<file path="config.mk">
export PLATFORM = asap7
export DESIGN_NAME = gfx_mem_arbiter_flat
export DESIGN_NICKNAME = d
export VERILOG_FILES = /design/src/rtl/gfx_mem_arbiter_pkg.sv /design/src/rtl/gfx_mem_arbiter_if.sv /design/src/rtl/gfx_mem_arbiter_rr_pick.sv /design/src/rtl/gfx_mem_arbiter.sv /design/src/flat_wrapper.sv
export SDC_FILE = /design/constraint.sdc
export NUM_CORES = 1
export LEC_CHECK = 0
export ABC_AREA = 1
export BUFFER_PORTS_ARGS = -buffer_cell BUFx3_ASAP7_75t_R
export CAP_MARGIN = 5
export CELL_PAD_IN_SITES_DETAIL_PLACEMENT = 0
export CELL_PAD_IN_SITES_GLOBAL_PLACEMENT = 1
export CORE_ASPECT_RATIO = 1.75
export CORE_MARGIN = 2
export CORE_UTILIZATION = 37
export CORNER = WC
export CTS_CLUSTER_DIAMETER = 20
export DETAILED_ROUTE_END_ITERATION = 7
export GPL_TIMING_DRIVEN = 0
export PLACE_DENSITY = 0.82
export SLEW_MARGIN = 20
export SYNTH_ARGS = -nofsm -noshare
export SYNTH_HDL_FRONTEND = slang
export SYNTH_SLANG_ARGS = --single-unit
</file>
<file path="constraint.sdc">
# times in ps, capacitances in fF
create_clock -name clk -period 780 [get_ports clk]
set_input_delay 39 -clock clk [delete_from_list [all_inputs] [get_ports clk]]
set_output_delay 39 -clock clk [all_outputs]
set_load 1 [all_outputs]
</file>
<file path="src/rtl/gfx_mem_arbiter_pkg.sv">
// Shared definitions for the framebuffer memory arbiter: engine indices, op codes, bus widths.
package gfx_mem_pkg;

  localparam logic OP_READ  = 1'b0;
  localparam logic OP_WRITE = 1'b1;

  localparam int GFX_ADDR_W      = 16;
  localparam int GFX_DATA_W      = 32;
  localparam int GFX_NUM_ENGINES = 4;

  typedef enum logic [1:0] {
    REQ_DISPLAY  = 2'd0,
    REQ_FILLRECT = 2'd1,
    REQ_LINE     = 2'd2,
    REQ_BLIT     = 2'd3
  } gfx_req_e;

endpackage

</file>
<file path="src/rtl/gfx_mem_arbiter_if.sv">
// Engine-side request bus, read-return broadcast and memory command port of the arbiter.
interface gfx_mem_arbiter_if
  import gfx_mem_pkg::*;
#(
  parameter int NUM_REQ = GFX_NUM_ENGINES,
  parameter int ADDR_W  = GFX_ADDR_W,
  parameter int DATA_W  = GFX_DATA_W
);
  localparam int BE_W = DATA_W / 8;

  logic [NUM_REQ-1:0]        req_in_rts;
  logic [NUM_REQ-1:0]        req_out_rtr;
  logic [NUM_REQ-1:0]        req_in_op;
  logic [NUM_REQ*ADDR_W-1:0] req_in_addr;
  logic [NUM_REQ*DATA_W-1:0] req_in_data;
  logic [NUM_REQ*BE_W-1:0]   req_in_wben;
  logic [DATA_W-1:0]         bcast_out_data;
  logic [NUM_REQ-1:0]        bcast_out_xfc;
  logic                      mem_out_en;
  logic [BE_W-1:0]           mem_out_we;
  logic [ADDR_W-1:0]         mem_out_addr;
  logic [DATA_W-1:0]         mem_out_data;
  logic [DATA_W-1:0]         mem_in_data;

  modport slave (
    input  req_in_rts, req_in_op, req_in_addr, req_in_data, req_in_wben, mem_in_data,
    output req_out_rtr, bcast_out_data, bcast_out_xfc,
    output mem_out_en, mem_out_we, mem_out_addr, mem_out_data
  );

  modport master (
    output req_in_rts, req_in_op, req_in_addr, req_in_data, req_in_wben, mem_in_data,
    input  req_out_rtr, bcast_out_data, bcast_out_xfc,
    input  mem_out_en, mem_out_we, mem_out_addr, mem_out_data
  );

endinterface

</file>
<file path="src/rtl/gfx_mem_arbiter_rr_pick.sv">
// Combinational round-robin picker: first asserted rts strictly after ptr, wrapping modulo NUM_REQ.
module gfx_rr_pick #(
  parameter int NUM_REQ = 4,
  parameter int IDX_W   = $clog2(NUM_REQ)
) (
  input  logic [NUM_REQ-1:0] rts,
  input  logic [IDX_W-1:0]   ptr,
  output logic [NUM_REQ-1:0] gnt,
  output logic [IDX_W-1:0]   idx,
  output logic               any
);

  logic [IDX_W-1:0] cand_s;
  logic             take_s;

  // Scan ptr+1 .. ptr+NUM_REQ; ptr itself is visited last so a lone requester still wins.
  always_comb begin
    gnt    = '0;
    idx    = '0;
    any    = 1'b0;
    cand_s = '0;
    take_s = 1'b0;
    for (int k = 1; k <= NUM_REQ; k++) begin
      cand_s      = IDX_W'((int'(ptr) + k) % NUM_REQ);
      take_s      = rts[cand_s] & ~any;
      gnt[cand_s] = gnt[cand_s] | take_s;
      idx         = take_s ? cand_s : idx;
      any         = any | take_s;
    end
  end

endmodule

</file>
<file path="src/rtl/gfx_mem_arbiter.sv">
// Round-robin arbiter sharing one pipelined framebuffer SRAM port between graphics engines,
// with bounded bursts, registered memory commands and a tagged read-return broadcast.
module gfx_mem_arbiter
  import gfx_mem_pkg::*;
#(
  parameter int NUM_REQ   = GFX_NUM_ENGINES,
  parameter int ADDR_W    = GFX_ADDR_W,
  parameter int DATA_W    = GFX_DATA_W,
  parameter int RD_LAT    = 2,
  parameter int MAX_BURST = 4
) (
  input logic              clk,
  input logic              rst_,
  gfx_mem_arbiter_if.slave bus
);

  localparam int BE_W  = DATA_W / 8;
  localparam int IDX_W = $clog2(NUM_REQ);
  localparam int CNT_W = (MAX_BURST > 1) ? $clog2(MAX_BURST) : 1;

  logic [IDX_W-1:0]   owner_r;
  logic               owner_vld_r;
  logic [CNT_W-1:0]   burst_cnt_r;

  logic [NUM_REQ-1:0] pick_gnt_s;
  logic [IDX_W-1:0]   pick_idx_s;
  logic               pick_any_s;

  logic               keep_s;
  logic [NUM_REQ-1:0] gnt_s;
  logic [IDX_W-1:0]   gnt_idx_s;
  logic               gnt_any_s;
  logic [CNT_W-1:0]   cnt_nxt_s;

  logic               sel_op_s;
  logic [ADDR_W-1:0]  sel_addr_s;
  logic [DATA_W-1:0]  sel_data_s;
  logic [BE_W-1:0]    sel_wben_s;

  logic               mem_en_r;
  logic [BE_W-1:0]    mem_we_r;
  logic [ADDR_W-1:0]  mem_addr_r;
  logic [DATA_W-1:0]  mem_data_r;

  logic [RD_LAT:0]    tag_vld_r;
  logic [IDX_W-1:0]   tag_idx_r [0:RD_LAT];
  logic [NUM_REQ-1:0] xfc_r;
  logic [DATA_W-1:0]  bdata_r;

  gfx_rr_pick #(.NUM_REQ(NUM_REQ), .IDX_W(IDX_W)) u_pick (
    .rts (bus.req_in_rts),
    .ptr (owner_r),
    .gnt (pick_gnt_s),
    .idx (pick_idx_s),
    .any (pick_any_s)
  );

  // Grant selection: owner keeps the slot while its burst budget lasts, otherwise rotate.
  // owner_vld_r is clear only after reset, so the first grant always comes from the rotation.
  always_comb begin
    keep_s    = owner_vld_r && bus.req_in_rts[owner_r] &&
                (burst_cnt_r < CNT_W'(MAX_BURST - 1));
    gnt_s     = '0;
    gnt_idx_s = owner_r;
    gnt_any_s = 1'b0;
    cnt_nxt_s = burst_cnt_r;
    if (keep_s) begin
      gnt_s[owner_r] = 1'b1;
      gnt_any_s      = 1'b1;
      cnt_nxt_s      = burst_cnt_r + CNT_W'(1);
    end else if (pick_any_s) begin
      gnt_s     = pick_gnt_s;
      gnt_idx_s = pick_idx_s;
      gnt_any_s = 1'b1;
      // A lone owner wins the rotation again: the count stays saturated.
      cnt_nxt_s = (owner_vld_r && (pick_idx_s == owner_r)) ? burst_cnt_r : '0;
    end else begin
      gnt_s     = '0;
      gnt_any_s = 1'b0;
    end
  end

  // Fields of the granted requester.
  always_comb begin
    sel_op_s   = bus.req_in_op[gnt_idx_s];
    sel_addr_s = bus.req_in_addr[gnt_idx_s*ADDR_W +: ADDR_W];
    sel_data_s = bus.req_in_data[gnt_idx_s*DATA_W +: DATA_W];
    sel_wben_s = bus.req_in_wben[gnt_idx_s*BE_W +: BE_W];
  end

  // Owner pointer and burst counter advance only on a grant.
  always_ff @(posedge clk or negedge rst_) begin
    if (!rst_) begin
      owner_r     <= IDX_W'(NUM_REQ - 1);
      owner_vld_r <= 1'b0;
      burst_cnt_r <= '0;
    end else if (gnt_any_s) begin
      owner_r     <= gnt_idx_s;
      owner_vld_r <= 1'b1;
      burst_cnt_r <= cnt_nxt_s;
    end
  end

  // Memory command register; idle cycles drive an all-zero command.
  always_ff @(posedge clk or negedge rst_) begin
    if (!rst_) begin
      mem_en_r   <= 1'b0;
      mem_we_r   <= '0;
      mem_addr_r <= '0;
      mem_data_r <= '0;
    end else begin
      mem_en_r   <= gnt_any_s;
      mem_we_r   <= (gnt_any_s && (sel_op_s == OP_WRITE)) ? sel_wben_s : '0;
      mem_addr_r <= gnt_any_s ? sel_addr_s : '0;
      mem_data_r <= gnt_any_s ? sel_data_s : '0;
    end
  end

  // Read tag pipeline: stage k holds the read issued to memory k cycles ago.
  always_ff @(posedge clk or negedge rst_) begin
    if (!rst_) begin
      tag_vld_r <= '0;
      for (int k = 0; k <= RD_LAT; k++) tag_idx_r[k] <= '0;
    end else begin
      tag_vld_r[0] <= gnt_any_s && (sel_op_s == OP_READ);
      tag_idx_r[0] <= gnt_idx_s;
      for (int k = 1; k <= RD_LAT; k++) begin
        tag_vld_r[k] <= tag_vld_r[k-1];
        tag_idx_r[k] <= tag_idx_r[k-1];
      end
    end
  end

  // Register returning data and strobe; data holds between returns.
  always_ff @(posedge clk or negedge rst_) begin
    if (!rst_) begin
      xfc_r   <= '0;
      bdata_r <= '0;
    end else begin
      xfc_r   <= tag_vld_r[RD_LAT] ? (NUM_REQ'(1) << tag_idx_r[RD_LAT]) : '0;
      bdata_r <= tag_vld_r[RD_LAT] ? bus.mem_in_data : bdata_r;
    end
  end

  assign bus.req_out_rtr    = gnt_s;
  assign bus.mem_out_en     = mem_en_r;
  assign bus.mem_out_we     = mem_we_r;
  assign bus.mem_out_addr   = mem_addr_r;
  assign bus.mem_out_data   = mem_data_r;
  assign bus.bcast_out_xfc  = xfc_r;
  assign bus.bcast_out_data = bdata_r;

endmodule

</file>
<file path="src/flat_wrapper.sv">
// flat-port wrapper written by rule: the top's interface ports become plain ports
module gfx_mem_arbiter_flat import gfx_mem_pkg::*;
#(
  parameter int NUM_REQ   = GFX_NUM_ENGINES,
  parameter int ADDR_W    = GFX_ADDR_W,
  parameter int DATA_W    = GFX_DATA_W,
  parameter int RD_LAT    = 2,
  parameter int MAX_BURST = 4
)
  (clk, rst_, bus_req_in_rts, bus_req_in_op, bus_req_in_addr, bus_req_in_data, bus_req_in_wben, bus_mem_in_data, bus_req_out_rtr, bus_bcast_out_data, bus_bcast_out_xfc, bus_mem_out_en, bus_mem_out_we, bus_mem_out_addr, bus_mem_out_data);
  gfx_mem_arbiter_if #(.NUM_REQ(NUM_REQ), .ADDR_W(ADDR_W), .DATA_W(DATA_W)) bus_i ();
  input logic clk;
  input logic rst_;
  input wire logic [$bits(bus_i.req_in_rts)-1:0] bus_req_in_rts;
  input wire logic [$bits(bus_i.req_in_op)-1:0] bus_req_in_op;
  input wire logic [$bits(bus_i.req_in_addr)-1:0] bus_req_in_addr;
  input wire logic [$bits(bus_i.req_in_data)-1:0] bus_req_in_data;
  input wire logic [$bits(bus_i.req_in_wben)-1:0] bus_req_in_wben;
  input wire logic [$bits(bus_i.mem_in_data)-1:0] bus_mem_in_data;
  output wire logic [$bits(bus_i.req_out_rtr)-1:0] bus_req_out_rtr;
  output wire logic [$bits(bus_i.bcast_out_data)-1:0] bus_bcast_out_data;
  output wire logic [$bits(bus_i.bcast_out_xfc)-1:0] bus_bcast_out_xfc;
  output wire logic [$bits(bus_i.mem_out_en)-1:0] bus_mem_out_en;
  output wire logic [$bits(bus_i.mem_out_we)-1:0] bus_mem_out_we;
  output wire logic [$bits(bus_i.mem_out_addr)-1:0] bus_mem_out_addr;
  output wire logic [$bits(bus_i.mem_out_data)-1:0] bus_mem_out_data;
  assign bus_i.req_in_rts = bus_req_in_rts;
  assign bus_i.req_in_op = bus_req_in_op;
  assign bus_i.req_in_addr = bus_req_in_addr;
  assign bus_i.req_in_data = bus_req_in_data;
  assign bus_i.req_in_wben = bus_req_in_wben;
  assign bus_i.mem_in_data = bus_mem_in_data;
  assign bus_req_out_rtr = bus_i.req_out_rtr;
  assign bus_bcast_out_data = bus_i.bcast_out_data;
  assign bus_bcast_out_xfc = bus_i.bcast_out_xfc;
  assign bus_mem_out_en = bus_i.mem_out_en;
  assign bus_mem_out_we = bus_i.mem_out_we;
  assign bus_mem_out_addr = bus_i.mem_out_addr;
  assign bus_mem_out_data = bus_i.mem_out_data;
  gfx_mem_arbiter #(.NUM_REQ(NUM_REQ), .ADDR_W(ADDR_W), .DATA_W(DATA_W), .RD_LAT(RD_LAT), .MAX_BURST(MAX_BURST)) u_core (.clk(clk), .rst_(rst_), .bus(bus_i));
endmodule
</file>
==> impl_results.md, run 1 <==
* Status: completed
* Fin crit share at between 80% and 90%
* Via count at between 8000 and 9000
* RSZ-0062 raised after global routing: no
* GRT Util Overall at ~9.6%
* FP Rows at roughly 80
* Critical-path cell list: BUFx6f, BUFx3, NOR2x1, OAI21x1, NAND2x1, NAND3x2, NAND2x2, INVx1, AOI21x1, BUFx6f, BUFx3, NAND2x1, AO21x1, AOI21x1
* Most frequent cells in the layout: BUFx3, NAND2x1, AO21x1, INVx1
* Avg Cell Area, Syn at 0.123 um^2
* Clock Sinks at approximately 100
* CTS resizes at 0
* HPWL Detailed at around 2.8 mm
* Crit start category: flip-flop
* Num ports at 343
* Setup TNS at 0 ps
* Root Buffer: BUFx8
* Final setup fails at 0
* GPL Wtd Cong at around 0.57
* H-Tree Level Count at 3
* CTS buffer count at 9
* Post-Syn Area at approximately 99 um^2
* Number of global-route vias before repair at ~8200
* Chip Height at approximately 26 um
* Wire per inst at roughly 2.3 um
* CTS tree: built
* First-pass GRT wire length at 4.86 mm
* DRC at 0
* Cell accounting for the most synthesized area: DFFASRHQNx1
* Final Hold Violating Endpoints at 0
* Synth unique cells at 26
* Cell count after synthesis at 805
* CP arrival at ~740 ps
* Post-route ant nets at 0
* Hold-fix buffers, CTS at 35
* Top-area cell type share of the netlist area at roughly two fifths
* Die area at around 420 um^2
* Post-CTS Setup Bufs at 0
* Final Cell Area at approximately 140 um^2
* Hold path cells at 4
* Post-Route WL at about 3.4 mm
* Placement Cell Area at 139 um^2
* Largest net degree at the start of global routing at 37
* Chip Width at 16.4 um
* FILL cells at approximately 1500
* Rel. slew slack at a little over 60%
* Worst-path clk slew at 32 ps
* Syn. warnings at 1
* Critical-path cell with the highest stage delay: DFFASRHQNx1
* Crit. End Element: flip-flop
* Core Area at roughly 260 um^2
* Share of flip-flops with an asynchronous set or reset at 100%
* Worst Reg2Reg Path Length in Cells at 14
* IO buf count at 342
* Top cells by area, synth: DFFASRHQNx1, NAND2x1, AO21x1, AOI21x1, INVx1
* Vias/cell at around 6
* CP peak stage delay at approximately 110 ps
* Initial Util at around 38%
* HP Class: input port to flip-flop
* Initial DRC count at 94
* Pin slew with the least headroom to its limit at ~130 ps
* DR pass1 iterations at 4
* Min Tclk post-route at 694 ps
* Clock Tree Buf Depth at 2
* Final Max Tran Viols at 0
* WP data required at 827 ps
* Gr ovfl total at 0
* Fmax at 1440 MHz
* Top_reg_cell synth: DFFASRHQNx1
* Share of cells above drive strength 1 at 35.5%
* Clock latency on the worst-skew pair at between 80 and 90 ps
* Max_cap viols at 0
* Seq cells post-synth at between 100 and 150
* CP Max Fanout at 10
* Most common cell after layout, fill and taps aside: BUFx3
* Setup Skew at 6.02 ps
* Number of diodes at 0
* P&R area growth vs syn at 45.4%
* Sequential-to-total area share from yosys stat at between 30% and 40%
* Setup CP Type: flip-flop to flip-flop
* Fin nets at about 1500
## synth_stat cells (4+ instances only)
master	count
AO22x1	4
OAI21x1	16
NOR2x1	56
BUFx2	36
NAND2x2	4
AND3x1	5
AOI21x1	70
BUFx3	9
INVx1	112
NOR3x1	4
NAND2x1	228
AO21x1	135
DFFASRHQNx1	103
## final timing paths
kind | startpoint | end | slack (ps)
worst max-delay path | u_core.owner_r[0] | u_core.bus.mem_out_addr[6] | 86
worst min-delay path | bus_req_in_op[3] | u_core.tag_vld_r[0] | 4
worst max register to register | u_core.owner_r[0] | u_core.bus.mem_out_addr[6] | 86
worst min register to register | u_core.tag_idx_r[3] | u_core.tag_idx_r[1] | 63
max in group asynchronous | rst_ | u_core.owner_r[0] | 623
min in group asynchronous | rst_ | u_core.bus.bcast_out_data[10] | 21
## registers in the layout, summed over array words and instances, names as in the netlist
name                       flops
u_core.bus.mem_out_we          4
u_core.bus.mem_out_en          1
u_core.bus.bcast_out_data     32
u_core.tag_vld_r               3
u_core.tag_idx_r               6
u_core.bus.mem_out_addr       16
u_core.bus.bcast_out_xfc       4
u_core.bus.mem_out_data       32
u_core.burst_cnt_r             2
u_core.owner_vld_r             1
u_core.owner_r                 2
## area by class of cell
cell class / instances / area [um^2] / area share, %
Buffer: 50 / 4.05 / 2.81
Timing Repair Buffer: 381 / 33.6 / 23.3
Inverter: 114 / 5.02 / 3.48
Tie cell: 103 / 4.51 / 3.13
Sequential cell: 103 / 39.0 / 27.1
Multi-Input combinational cell: 537 / 50.9 / 35.3
Clock buffer: 9 / 1.57 / 1.09
Tap cell: 158 / 4.61 / 3.20
Clock inverter: 7 / 0.787 / 0.546
## worst max-delay path, delay by kind of cell (launching register included)
family                 cells  cell delay, ps
buffers and inverters      5             238
and+or+nand+nor            5             159
AOI/OAI and AO/OA          4             139
DFF                        1             112
## routing by layer
metal,vias up,track usage (%),share of wire [%],routed length (um)
M7,-,0,0,0
M6,0,0,0,0
M5,0,6.51,11,360
M4,195,5.53,14,477
M3,623,18.3,44,1470
M2,4309,17.4,31,1060
M1,3390,-,-,-
## stage by stage
stage | utilization [%] | hold WS, ps | setup slack, ps | std cells
finish | 54.9 | 3.89 | 85.9 | 1462
global route | 54.9 | 0.246 | 54.5 | 1462
CTS | 54.7 | 0.372 | 83.0 | 1460
detailed placement | 52.8 | 48.7 | 88.5 | 1409
global placement | 52.6 | 68.0 | 94.7 | 1407
floorplan | - | -3.84 | 175 | 907
## cells by family after synthesis
family | synth area share, %
AND/OR/NAND/NOR | 27.8
other | 0.0441
flip-flops | 39.4
buffers and inverters | 9.15
XOR/XNOR | 0.324
AO/OA/AOI/OAI | 23.3
Power of run 1 is not shown: default switching activity piles up to over one toggle a cycle in this logic, so the estimate is an artifact.
==> run 2: changes to the inputs <==
--- a/config.mk
+++ b/config.mk
@@ -11,7 +11,7 @@
 export CELL_PAD_IN_SITES_DETAIL_PLACEMENT = 0
 export CELL_PAD_IN_SITES_GLOBAL_PLACEMENT = 1
 export CORE_ASPECT_RATIO = 1.75
-export CORE_MARGIN = 2
+export CORE_MARGIN = 0.75
 export CORE_UTILIZATION = 37
 export CORNER = WC
 export CTS_CLUSTER_DIAMETER = 20
==> impl_results.md, run 2 (synthesis results as in run 1) <==
* H-Tree Level Count at 3 (unchanged)
* Vias/cell at 5.75 (was 5.83)
* Core Area at 263 um^2 (unchanged)
* Num ports at 343 (unchanged)
* CP Max Fanout at 10 (unchanged)
* Crit path max-delay family: buffers and inverters (unchanged)
* Wire per inst at 2.02 um (was 2.31 um)
* Max_cap viols at 0 (unchanged)
* HPWL Detailed at 2.44 mm (was 2.83 mm)
* DR pass1 iterations at 4 (unchanged)
* RSZ-0062 raised after global routing: no (unchanged)
* GPL Wtd Cong at 0.577 (was 0.567)
* IO buf count at 342 (unchanged)
* DRC at 0 (unchanged)
* Hold-fix buffers, CTS at 35 (unchanged)
* Worst Reg2Reg Path Length in Cells at 14 (unchanged)
* Clock Tree Buf Depth at 2 (unchanged)
* Most common cell after layout, fill and taps aside: BUFx3 (unchanged)
* Number of global-route vias before repair at 8351 (was 8196)
* Placement Cell Area at 139 um^2 (about the same)
* Gr ovfl total at 0 (unchanged)
* Root Buffer: BUFx8 (unchanged)
* Fin crit share at 89.0% (about the same)
* Crit Reg-Reg Endpoint: u_core.bus.mem_out_data[1] (was u_core.bus.mem_out_addr[6])
* Reg2Reg Setup Slack at 86 ps (about the same)
* Crit start category: flip-flop (unchanged)
* Die area at 321 um^2 (was 420 um^2)
* HP Class: input port to flip-flop (unchanged)
* FP Rows at 79 (unchanged)
* Worst setup endpoint: u_core.bus.mem_out_data[1] (was u_core.bus.mem_out_addr[6])
* Clock latency on the worst-skew pair at 83 ps (was 82 ps)
* Most frequent cells in the layout: BUFx3, NAND2x1, AO21x1, INVx1 (unchanged)
* PnR worst setup slack at 85.8 ps (was 85.9 ps)
* Chip Width at 13.9 um (was 16.4 um)
* Rel. slew slack at 47.8% (was 60.7%)
* Final Hold Violating Endpoints at 0 (unchanged)
* Largest net degree at the start of global routing at 47 (was 37)
* Clock Sinks at 103 (unchanged)
* CP peak stage delay at 109 ps (was 112 ps)
* Stages on the worst setup path at 14 (unchanged)
* Critical-path cell list: BUFx6f, BUFx3, NOR2x1, OAI21x1, NAND2x1, NAND3x2, NAND2x2, INVx1, AOI21x1, BUFx6f, BUFx3, NAND2x1, AO21x1, AOI21x1 (unchanged)
* Share of cells above drive strength 1 at 35.4% (was 35.5%)
* First-pass GRT wire length at 4.48 mm (was 4.86 mm)
* Chip Height at 23.1 um (was 25.6 um)
* Via count at 8389 (was 8517)
* Initial Util at 37.7% (unchanged)
* Setup CP Type: flip-flop to flip-flop (unchanged)
* WP data required at 828 ps (was 827 ps)
* P&R area growth vs syn at 45.7% (was 45.4%)
* Min Tclk post-route at 694 ps (about the same)
* CTS buffer count at 9 (unchanged)
* CP arrival at 742 ps (was 741 ps)
* CTS tree: built (unchanged)
* Post-route ant nets at 0 (unchanged)
* GRT Util Overall at 11.4% (was 9.62%)
* Final setup fails at 0 (unchanged)
* Setup TNS at 0 ps (unchanged)
* Pin slew with the least headroom to its limit at 167 ps (was 126 ps)
* CP bufs+invs at 5 (unchanged)
* Final Max Tran Viols at 0 (unchanged)
* Hold path cells at 4 (unchanged)
* Reg2reg start: u_core.owner_r[0] (unchanged)
* Fin nets at 1547 (was 1549)
* Worst-path clk slew at 31 ps (was 32 ps)
* Fmax at 1440 MHz (about the same)
* Post-Route WL at 2.95 mm (was 3.38 mm)
* Status: completed (unchanged)
* Final Cell Area at 144 um^2 (about the same)
* Crit. End Element: flip-flop (unchanged)
* Critical-path cell with the highest stage delay: DFFASRHQNx1 (unchanged)
* CTS resizes at 0 (unchanged)
* Origin of the worst setup path: u_core.owner_r[0] (unchanged)
* Number of diodes at 0 (unchanged)
* Post-CTS Setup Bufs at 0 (unchanged)
* Pre-CTS setup slack at 89.9 ps (was 88.5 ps)
* Setup Skew at 5.58 ps (was 6.02 ps)
* Initial DRC count at 87 (was 94)
-- run 2: layout make-up --
type / count / area, um^2
fill: 1511 / 118
multi-input combinational: 537 / 50.9
sequential: 103 / 39.0
timing repair buffer: 379 / 33.3
inverter: 114 / 5.02
tap: 158 / 4.61
tie: 103 / 4.51
buffer: 50 / 4.05
clock buffer: 9 / 1.57
clock inverter: 7 / 1.40
-- run 2: worst min path at each step --
stage | start | end | slack (ps)
detailed placement | rst_ | u_core.bus.mem_out_data[21] | 44
CTS | bus_req_in_op[3] | u_core.tag_vld_r[0] | 0.7
global route | bus_req_in_op[3] | u_core.tag_vld_r[0] | 1
global placement | u_core.tag_vld_r[0] | u_core.tag_vld_r[1] | 68
floorplan | rst_ | u_core.owner_r[0] | -4
finish | bus_req_in_op[3] | u_core.tag_vld_r[0] | 3
-- run 2: layer usage --
layer  routed length (um)  global-route usage (%)  vias to the layer above
M3                   1490                    24.8                      530
M2                    927                    20.8                     4304
M7                      0                       0                        -
M1                      -                       -                     3386
M6                      0                       0                        2
M4                    303                    4.31                      165
M5                    223                    5.78                        2
-- run 2: metrics by stage --
step	utilization [%]	std cells	hold WS, ps
after floorplan	-	907	-3.84
after global placement	52.6	1407	67.9
after detailed placement	52.9	1409	43.8
after CTS	55.0	1460	0.733
after global routing	55.0	1460	1.18
final	55.0	1460	3.16
-- run 2: tightest hold or removal path: stages --
cell     delay, ps
BUFx3           18
NAND2x1         13
AOI21x1         22
NOR3x1          19
Power of run 2 is left out for the same reason.
==> run 3: changes to the inputs <==
--- a/config.mk
+++ b/config.mk
@@ -8,11 +8,9 @@
 export ABC_AREA = 1
 export BUFFER_PORTS_ARGS = -buffer_cell BUFx3_ASAP7_75t_R
 export CAP_MARGIN = 5
-export CELL_PAD_IN_SITES_DETAIL_PLACEMENT = 0
-export CELL_PAD_IN_SITES_GLOBAL_PLACEMENT = 1
 export CORE_ASPECT_RATIO = 1.75
 export CORE_MARGIN = 0.75
-export CORE_UTILIZATION = 37
+export CORE_UTILIZATION = 50
 export CORNER = WC
 export CTS_CLUSTER_DIAMETER = 20
 export DETAILED_ROUTE_END_ITERATION = 7
==> impl_results.md, run 3 (synthesis results as in run 1) <==
* Post-Route WL at 3.08 mm (was 2.95 mm)
* Core Area at 194 um^2 (was 263 um^2)
* GPL Wtd Cong at 0.579 (was 0.577)
* GRT Util Overall at 15.3% (was 11.4%)
* Pin slew with the least headroom to its limit at 132 ps (was 167 ps)
* Max_cap viols at 0 (unchanged)
* M3 Use GR at 34.2% (was 24.8%)
* Final setup fails at 0 (unchanged)
* Fmax at 1340 MHz (was 1440 MHz)
* Setup Skew at 8.52 ps (was 5.58 ps)
* Post-CTS Setup Bufs at 0 (unchanged)
* Status: completed (unchanged)
* M4 Wirelength at 392 um (was 303 um)
* Min Tclk post-route at 745 ps (was 694 ps)
* M3 routed WL at 1.62 mm (was 1.49 mm)
* CP bufs+invs at 7 (was 5)
* Crit start category: flip-flop (unchanged)
* Vias/cell at 6.03 (was 5.75)
* Setup CP Type: flip-flop to flip-flop (unchanged)
* FP Rows at 68 (was 79)
* Register area at 39.0 um^2 (unchanged)
* M4 Use GR at 5.07% (was 4.31%)
* Gr ovfl total at 0 (unchanged)
* IO buf count at 342 (unchanged)
* HP Class: input port to async pin (was input port to flip-flop)
* Placement Cell Area at 138 um^2 (was 139 um^2)
* GRT busiest layer: M3 (unchanged)
* Largest net degree at the start of global routing at 45 (was 47)
* DR pass1 iterations at 3 (was 4)
* Die area at 244 um^2 (was 321 um^2)
* Initial Util at 51.0% (was 37.7%)
* Clock Tree Buf Depth at 2 (unchanged)
* Rel. slew slack at 58.7% (was 47.8%)
* Number of global-route vias before repair at 9812 (was 8351)
* Initial DRC count at 104 (was 87)
* CTS tree: built (unchanged)
* Root Buffer: BUFx4 (was BUFx8)
* HPWL Detailed at 2.27 mm (was 2.44 mm)
* Clock Sinks at 103 (unchanged)
* Critical-path cell list: BUFx6f, BUFx3, NOR2x1, OAI21x1, NAND2x1, NAND3x2, NAND2x2, INVx1, AOI21x1, BUFx6f, BUFx3, NAND2x1, AO21x1, BUFx2, AOI21x1, BUFx2 (was BUFx6f, BUFx3, NOR2x1, OAI21x1, NAND2x1, NAND3x2, NAND2x2, INVx1, AOI21x1, BUFx6f, BUFx3, NAND2x1, AO21x1, AOI21x1)
* Number of diodes at 0 (unchanged)
* Chip Height at 20.1 um (was 23.1 um)
* M2 GRT Util at 28.2% (was 20.8%)
* Final Hold Violating Endpoints at 0 (unchanged)
* Most frequent cells in the layout: BUFx3, BUFx2, NAND2x1, AO21x1, INVx1 (was BUFx3, NAND2x1, AO21x1, INVx1)
* CP Max Fanout at 10 (unchanged)
* WP data required at 850 ps (was 828 ps)
* Post-route ant nets at 0 (unchanged)
* DRC at 0 (unchanged)
* Hold-fix buffers, CTS at 226 (was 35)
* Fin nets at 1738 (was 1547)
* CTS buffer count at 9 (unchanged)
* CTS resizes at 0 (unchanged)
* Worst-path clk slew at 46 ps (was 31 ps)
* Final Max Tran Viols at 0 (unchanged)
* M2 Wirelength at 859 um (was 927 um)
* Setup TNS at 0 ps (unchanged)
* Clock latency on the worst-skew pair at 97 ps (was 83 ps)
* First-pass GRT wire length at 4.77 mm (was 4.48 mm)
* Fin crit share at 95.5% (was 89.0%)
* CP arrival at 815 ps (was 742 ps)
* Share of cells above drive strength 1 at 43.6% (was 35.4%)
* RSZ-0062 raised after global routing: no (unchanged)
* Critical-path cell with the highest stage delay: DFFASRHQNx1 (unchanged)
* Most common cell after layout, fill and taps aside: BUFx3 (unchanged)
* Crit path max-delay family: buffers and inverters (unchanged)
* P&R area growth vs syn at 57.6% (was 45.7%)
* Chip Width at 12.1 um (was 13.9 um)
* CP peak stage delay at 114 ps (was 109 ps)
* Num ports at 343 (unchanged)
* Crit. End Element: flip-flop (unchanged)
* Via count at 9811 (was 8389)
* Final Cell Area at 156 um^2 (was 144 um^2)
* FILL cells at 911 (was 1511)
* Area of the multi-input gates at 50.9 um^2 (unchanged)
* Wire per inst at 1.89 um (was 2.02 um)
* H-Tree Level Count at 3 (unchanged)
## run 3: changes by cell type in the layout (fill, tap and decap cells not counted), sizes merged
| cell | previous run | this run |
|---|---|---|
| BUF | 438 | 632 |
| CKINVDC | 3 | 0 |
| INV | 118 | 117 |
## run 3: final cells by class
| cell class | instances | share of cell area [%] |
|---|---|---|
| Inverter | 114 | 3.21 |
| Clock inverter | 3 | 0.149 |
| Tie cell | 103 | 2.88 |
| Tap cell | 136 | 2.54 |
| Buffer | 50 | 2.59 |
| Multi-Input combinational cell | 537 | 32.6 |
| Sequential cell | 103 | 25.0 |
| Clock buffer | 12 | 0.793 |
| Timing Repair Buffer | 570 | 30.2 |
## run 3: path summary, 6_finish.rpt
kind / startpoint / to / slack [ps] / depth (start not counted)
min in group clk: bus_req_in_op[0] / u_core.tag_vld_r[0] / 16 / 5
min: rst_ / u_core.bus.bcast_out_data[16] / 0.6 / 4
max in group asynchronous: rst_ / u_core.bus.bcast_out_data[3] / 674 / 5
min reg2reg: u_core.tag_vld_r[1] / u_core.tag_vld_r[2] / 61 / 1
max reg2reg: u_core.owner_r[0] / u_core.bus.mem_out_data[27] / 35 / 16
max: u_core.owner_r[0] / u_core.bus.mem_out_data[27] / 35 / 16
## run 3: through the flow
step                hold slack, ps  std cells  utilization [%]  setup slack [ps]
floorplan                    -3.84        907                -               175
global placement              67.2       1385             70.7              95.7
detailed placement            37.5       1387             71.1              98.7
CTS                           1.23       1628             80.4              35.8
global route                 0.216       1628             80.4              3.89
finish                       0.637       1628             80.4              34.7
## run 3: worst min-delay path, cell delays in order
cell and delay [ps]:
BUFx2 19, BUFx2 25, BUFx6f 24, BUFx24 37
## run 3: per-layer routing
metal	part of all wire [%]	up-vias
M1	-	3767
M2	28	4991
M3	53	851
M4	13	202
M5	6.9	0
M6	0	0
M7	0	-
Power of run 3 is left out for the same reason.
